$ cat config.mk
export PLATFORM = asap7
export DESIGN_NAME = uart_mem_cmd_initiator
export DESIGN_NICKNAME = d
export VERILOG_FILES = /design/src/rtl/uart_mem_cmd_initiator.sv
export SDC_FILE = /design/constraint.sdc
export NUM_CORES = 1
export LEC_CHECK = 0
export ABC_AREA = 1
export BUFFER_PORTS_ARGS = -buffer_cell BUFx2_ASAP7_75t_R
export CAP_MARGIN = 20
export CORE_MARGIN = 1
export CORE_UTILIZATION = 38
export CORNER = TC
export DETAILED_ROUTE_END_ITERATION = 6
export PLACE_DENSITY_LB_ADDON = 0.25
export SYNTH_ARGS = -nofsm -noshare
export SYNTH_HDL_FRONTEND = slang
export SYNTH_SLANG_ARGS = --single-unit
$ cat constraint.sdc
# times in ps, capacitances in fF
create_clock -name clk -period 730 [get_ports clk]
set_clock_uncertainty 5 [all_clocks]
set_input_delay 36.5 -clock clk [delete_from_list [all_inputs] [get_ports clk]]
set_output_delay 36.5 -clock clk [all_outputs]
set_load 2 [all_outputs]
$ cat src/rtl/uart_mem_cmd_initiator.sv
// Debug memory-access initiator: parses UART command frames, issues one memory
// request, serialises the reply. Optional macro UART_MEM_FRAME_TIMEOUT_EN adds an inter-byte gap timer.
module uart_mem_cmd_initiator #(
    parameter int RESP_TIMEOUT = 16,
    parameter int FRAME_GAP    = 4096
) (
    input  logic        clk,
    input  logic        reset,
    input  logic [7:0]  rx_byte,
    input  logic        rx_valid,
    output logic [7:0]  tx_byte,
    output logic        tx_valid,
    input  logic        tx_ready,
    input  logic        cpu_enable,
    output logic        mem_req,
    output logic        mem_type,
    output logic [8:0]  mem_addr,
    output logic        mem_rw,
    output logic [31:0] mem_wdata,
    input  logic        mem_resp_valid,
    input  logic [41:0] mem_resp_data,
    output logic        busy
);

    localparam int CNT_W = $clog2(RESP_TIMEOUT + 1);
    localparam logic [CNT_W-1:0] CNT_MAX  = CNT_W'(RESP_TIMEOUT);
    localparam logic [CNT_W-1:0] CNT_LAST = CNT_W'(RESP_TIMEOUT - 1);

    localparam logic [7:0] REPLY_ACK     = 8'hA5;
    localparam logic [7:0] REPLY_BUSY    = 8'hEB;
    localparam logic [7:0] REPLY_TIMEOUT = 8'hEE;

    typedef enum logic [2:0] {
        S_IDLE,
        S_ADDR,
        S_DATA,
        S_ISSUE,
        S_WAIT,
        S_TX
    } state_t;

    state_t           state_reg, state_next;
    logic             type_reg, type_next;
    logic             rw_reg, rw_next;
    logic [8:0]       addr_reg, addr_next;
    logic [31:0]      wdata_reg, wdata_next;
    logic [1:0]       data_cnt_reg, data_cnt_next;
    logic             req_reg, req_next;
    logic [CNT_W-1:0] resp_cnt_reg, resp_cnt_next;
    logic [47:0]      reply_reg, reply_next;
    logic [2:0]       tx_left_reg, tx_left_next;
    logic             tx_valid_reg, tx_valid_next;
    logic             gap_expired;
    logic             in_frame;

    assign in_frame = (state_reg == S_ADDR) || (state_reg == S_DATA);

`ifdef UART_MEM_FRAME_TIMEOUT_EN
    localparam int GAP_W = $clog2(FRAME_GAP + 1);

    logic [GAP_W-1:0] gap_cnt_reg, gap_cnt_next;

    assign gap_expired = in_frame && !rx_valid && (gap_cnt_reg == GAP_W'(FRAME_GAP - 1));

    always_comb begin
        gap_cnt_next = '0;
        if (in_frame && !rx_valid && !gap_expired)
            gap_cnt_next = gap_cnt_reg + 1'b1;
    end

    always_ff @(posedge clk or posedge reset) begin
        if (reset)
            gap_cnt_reg <= '0;
        else
            gap_cnt_reg <= gap_cnt_next;
    end
`else
    // Without the gap timer a partial frame simply waits; FRAME_GAP is kept
    // referenced so both builds share one parameter list.
    assign gap_expired = in_frame & 1'b0 & (FRAME_GAP != 0);
`endif

    always_comb begin
        state_next    = state_reg;
        type_next     = type_reg;
        rw_next       = rw_reg;
        addr_next     = addr_reg;
        wdata_next    = wdata_reg;
        data_cnt_next = data_cnt_reg;
        req_next      = req_reg;
        resp_cnt_next = resp_cnt_reg;
        reply_next    = reply_reg;
        tx_left_next  = tx_left_reg;
        tx_valid_next = tx_valid_reg;

        case (state_reg)
            S_IDLE: begin
                if (rx_valid) begin
                    rw_next    = rx_byte[7];
                    type_next  = rx_byte[6];
                    addr_next  = {rx_byte[0], 8'h00};
                    state_next = S_ADDR;
                end
            end

            S_ADDR: begin
                if (gap_expired) begin
                    state_next = S_IDLE;
                end else if (rx_valid) begin
                    addr_next[7:0] = rx_byte;
                    data_cnt_next  = 2'd0;
                    if (rw_reg) begin
                        state_next = S_DATA;
                    end else begin
                        // The request goes out on ISSUE entry unless the CPU owns the memories.
                        req_next      = !cpu_enable;
                        resp_cnt_next = '0;
                        state_next    = S_ISSUE;
                    end
                end
            end

            S_DATA: begin
                if (gap_expired) begin
                    state_next = S_IDLE;
                end else if (rx_valid) begin
                    wdata_next    = {wdata_reg[23:0], rx_byte};
                    data_cnt_next = data_cnt_reg + 2'd1;
                    if (data_cnt_reg == 2'd3) begin
                        req_next      = !cpu_enable;
                        resp_cnt_next = '0;
                        state_next    = S_ISSUE;
                    end
                end
            end

            S_ISSUE: begin
                if (resp_cnt_reg != CNT_MAX)
                    resp_cnt_next = resp_cnt_reg + 1'b1;
                if (!req_reg) begin
                    reply_next    = {REPLY_BUSY, 40'h0};
                    tx_left_next  = 3'd1;
                    tx_valid_next = 1'b1;
                    state_next    = S_TX;
                end else if (rw_reg) begin
                    req_next      = 1'b0;
                    reply_next    = {REPLY_ACK, 40'h0};
                    tx_left_next  = 3'd1;
                    tx_valid_next = 1'b1;
                    state_next    = S_TX;
                end else begin
                    state_next = S_WAIT;
                end
            end

            S_WAIT: begin
                // A response on the final counted cycle still wins over the timeout.
                if (mem_resp_valid) begin
                    req_next      = 1'b0;
                    reply_next    = {6'b0, mem_resp_data};
                    tx_left_next  = 3'd6;
                    tx_valid_next = 1'b1;
                    state_next    = S_TX;
                end else if (resp_cnt_reg >= CNT_LAST) begin
                    req_next      = 1'b0;
                    reply_next    = {REPLY_TIMEOUT, 40'h0};
                    tx_left_next  = 3'd1;
                    tx_valid_next = 1'b1;
                    state_next    = S_TX;
                end else if (resp_cnt_reg != CNT_MAX) begin
                    resp_cnt_next = resp_cnt_reg + 1'b1;
                end
            end

            S_TX: begin
                if (tx_ready) begin
                    reply_next   = {reply_reg[39:0], 8'h00};
                    tx_left_next = tx_left_reg - 3'd1;
                    if (tx_left_reg == 3'd1) begin
                        tx_valid_next = 1'b0;
                        state_next    = S_IDLE;
                    end
                end
            end

            default: begin
                state_next = S_IDLE;
            end
        endcase
    end

    always_ff @(posedge clk or posedge reset) begin
        if (reset) begin
            state_reg    <= S_IDLE;
            type_reg     <= 1'b0;
            rw_reg       <= 1'b0;
            addr_reg     <= '0;
            wdata_reg    <= '0;
            data_cnt_reg <= '0;
            req_reg      <= 1'b0;
            resp_cnt_reg <= '0;
            reply_reg    <= '0;
            tx_left_reg  <= '0;
            tx_valid_reg <= 1'b0;
        end else begin
            state_reg    <= state_next;
            type_reg     <= type_next;
            rw_reg       <= rw_next;
            addr_reg     <= addr_next;
            wdata_reg    <= wdata_next;
            data_cnt_reg <= data_cnt_next;
            req_reg      <= req_next;
            resp_cnt_reg <= resp_cnt_next;
            reply_reg    <= reply_next;
            tx_left_reg  <= tx_left_next;
            tx_valid_reg <= tx_valid_next;
        end
    end

    // The reply shifts out MSB byte first, so the head byte is always the top of the register.
    assign tx_byte   = reply_reg[47:40];
    assign tx_valid  = tx_valid_reg;
    assign mem_req   = req_reg;
    assign mem_type  = type_reg;
    assign mem_addr  = addr_reg;
    assign mem_rw    = rw_reg;
    assign mem_wdata = wdata_reg;
    assign busy      = (state_reg != S_IDLE);

endmodule

==> results.md <==
- YS warnings: 1
- Cells taking the most area after synthesis: DFFASRHQNx1 (48%), OAI21x1 (7.2%), INVx1 (6.1%), NAND2x1 (5.8%), AO21x1 (5.0%)
- Final hold vios: 0
- Clk sinks: 106
- Post-synth top area share: 47.7%
- M2 WL: 676 um
- Row cnt: 54
- Power Internal: 424 uW
- First-pass GRT wire length: 2760 um
- M4 routed WL: 121 um
- Slowest cell on the critical path: DFFASRHQNx1
- Root Buffer: BUFx4
- Count of filler cells inserted in the layout: 1140
- Drc violations: 0
- Post-Syn Instances: 591
- Reg power frac: 37.2%
- Post-route clock period utilization: 65.1%
- CTS H-tree lvls: 3
- CTS tree: done
- Finished Cell Area: 103 sq um
- Setup CP Type: register to register
- P_leak: 67.8 nW
- Yosys reg bits: 106
- Core ar.: 217 sq um
- WL final: 1720 um
- Max cap viols: 0
- Nets: 895
- Hold Crit Depth: 4
- Worst EP required: 774 ps
- Vias: 5929
- Vias per Instance: 6.23
- Post-Place Worst Slack: 279 ps
- Clock edge transition at the registers on the reported setup and hold paths: 39 ps
- Share of cells above drive strength 1: 25.9%
- Buffer and inverter count on the worst path: 2
- Cell taking the most area after synthesis: DFFASRHQNx1
- DIE AREA: 285 sq um
- RSZ-0062 raised after global routing: no
- Largest net degree at the start of global routing: 96
- R2R Setup Slk: 255 ps
- Vias in the first global route: 5717
- Critical Path Source Type: register
- Placement Cell Area: 96.0 sq um
- Area of the multi-input gates: 34.4 sq um
- I/O Buffers: 109
- Fmax: 2110 MHz
- Path type of the worst min-delay path: input pin to register
- Highest net fanout along the worst path: 38
- Antenna Nets Post-Route: 0
- P per Cell Area: 7790 mW/mm^2
- Hold WS: 3.68 ps
- Most frequent cells in the layout: BUFx2 (168), INVx1 (117), DFFASRHQNx1 (106), TIEHIx1 (106), NAND2x1 (56)
- Cts bufs inserted: 9
- Max-slew violation count: 0
- Clock tree buffer depth: 2
- Worst setup margin: 255 ps
- Iter 0 DRT Violations: 110
- Reg2Reg Depth: 8
- Syn avg cell area: 0.143 sq um
- Switching share of power: 47.0%
- Post-DP HPWL: 1210 um
- First-pass detailed-route iteration total: 3
- Worst slew pin tran: 252 ps
- Total Power: 801 uW
- Crit path arrival time: 519 ps
- Setup bufs post-CTS: 0
- Max_slew headroom: 21.3%
- CP cell instances: INVx3 -> NOR2x1 -> NAND2x1 -> NOR2x1 -> INVx2 -> OA21x2 -> NAND2x1 -> OAI21x1
- Commonest non-fill, non-tap cell in the layout: BUFx2
- Die width: 16.9 um
- Initial Utilization: 38.9%
- Gpl congestion: 0.542
- Unique cell type count in the Yosys netlist: 30
- Overall Global Routing Usage: 7.51%
- Clock group share of total power: 12.6%
- Logic pwr share: 50.1%
- Syn-to-layout area delta: 22.1%
- Wire per inst: 1.80 um
- Setup TNS: 0 ps
- CTS resizes: 0
- Status: complete, no violations
- NetSw: 377 uW
- Max FFs per register: 48
- Seq/Total Area, Yosys: 47.7%
- Die height: 16.9 um
- Crit. End Element: register
- Largest stage delay, worst path: 108 ps
- Top Ports: 110
- Final setup fails: 0
- Critical path depth: 8
- M3 WL: 832 um
- VDD IR-drop max: 3460 uV
- Post-Syn Area: 84.3 sq um
- Crit-path leading delay family: simple AND/OR/NAND/NOR gates
- Register area: 40.2 sq um
- Gr ovfl total: 0
- Antenna cells: 0
- Worst-skew pair later-pin latency: 70 ps
- Fin crit period: 475 ps
cells by family (layout without fill, tap and decap cells):
family | Yosys count | after routing | synth area share [%]
XOR/XNOR | 3 | 3 | 0.571
AND/OR/NAND/NOR | 159 | 159 | 18.8
flip-flops | 106 | 106 | 47.7
buffers and inverters | 160 | 308 | 11.5
AO/OA/AOI/OAI | 162 | 162 | 21.5
other | 1 | 106 | 0.0519
synthesized netlist by cell type (all sizes together):
cell and instances:
INV 122, DFFASRHQN 106, NAND2 59, OAI21 52, AO21 48, AND3 44, BUF 38, AO22 32
NOR2 31, AOI21 12, NAND3 9, NOR3 8, OA21 8, OAI22 8, AND2 5, OR3 2
XOR2 2, AOI22 1, OA211 1, OR4 1, TIEHI 1, XNOR2 1
tightest hold or removal path, cell delays in order:
cell	delay (ps)
BUFx2	15
BUFx2	19
AND3x1	15
AO21x1	17
cell type report:
cell class | count | area share, %
clock buffers | 9 | 0.893
clock inverters | 7 | 1.63
inverters | 122 | 5.30
multi-input cells | 324 | 33.4
flip-flops and latches | 106 | 39.1
well taps | 108 | 3.06
tie cells | 106 | 4.51
repair buffers | 170 | 12.1
metal layers:
| metal | share of wire, % | global-route usage, % | vias to the layer above |
|---|---|---|---|
| M3 | 49 | 14.7 | 299 |
| M7 | 0 | 0 | - |
| M6 | 0 | 0 | 0 |
| M4 | 7.1 | 1.72 | 92 |
| M5 | 5.0 | 2.89 | 0 |
| M1 | - | - | 2274 |
| M2 | 39 | 17.6 | 3264 |
power groups by stage:
stage	combinational [mW]	sequential [mW]	clock (mW)
finish	0.402	0.298	0.101
CTS	0.405	0.299	0.103
global placement	0.394	0.303	0
floorplan	0.379	0.293	0
detailed placement	0.399	0.305	0
global route	0.425	0.304	0.108
what timing repair did:
action	4_1_cts	5_1_grt
hold buffers	58	1
hold endpoints to repair	62	1
setup endpoints to repair	0	0
final timing paths:
check / from / endpoint
setup / recovery: state_reg[1] / tx_left_reg[0]
hold / removal: rx_byte[2] / mem_wdata[2]
setup reg to reg: state_reg[1] / tx_left_reg[0]
hold reg to reg: reply_reg[17] / reply_reg[17]
max in group asynchronous: reset / resp_cnt_reg[3]
min in group asynchronous: reset / reply_reg[20]
through the flow:
stage	cells	util, %
2_1_floorplan	696	-
3_3_place_gp	877	44.3
3_5_place_dp	877	44.3
4_1_cts	951	47.5
5_1_grt	952	47.5
6_report	952	47.5
No activity file was read; power rests on OpenSTA's default activity.
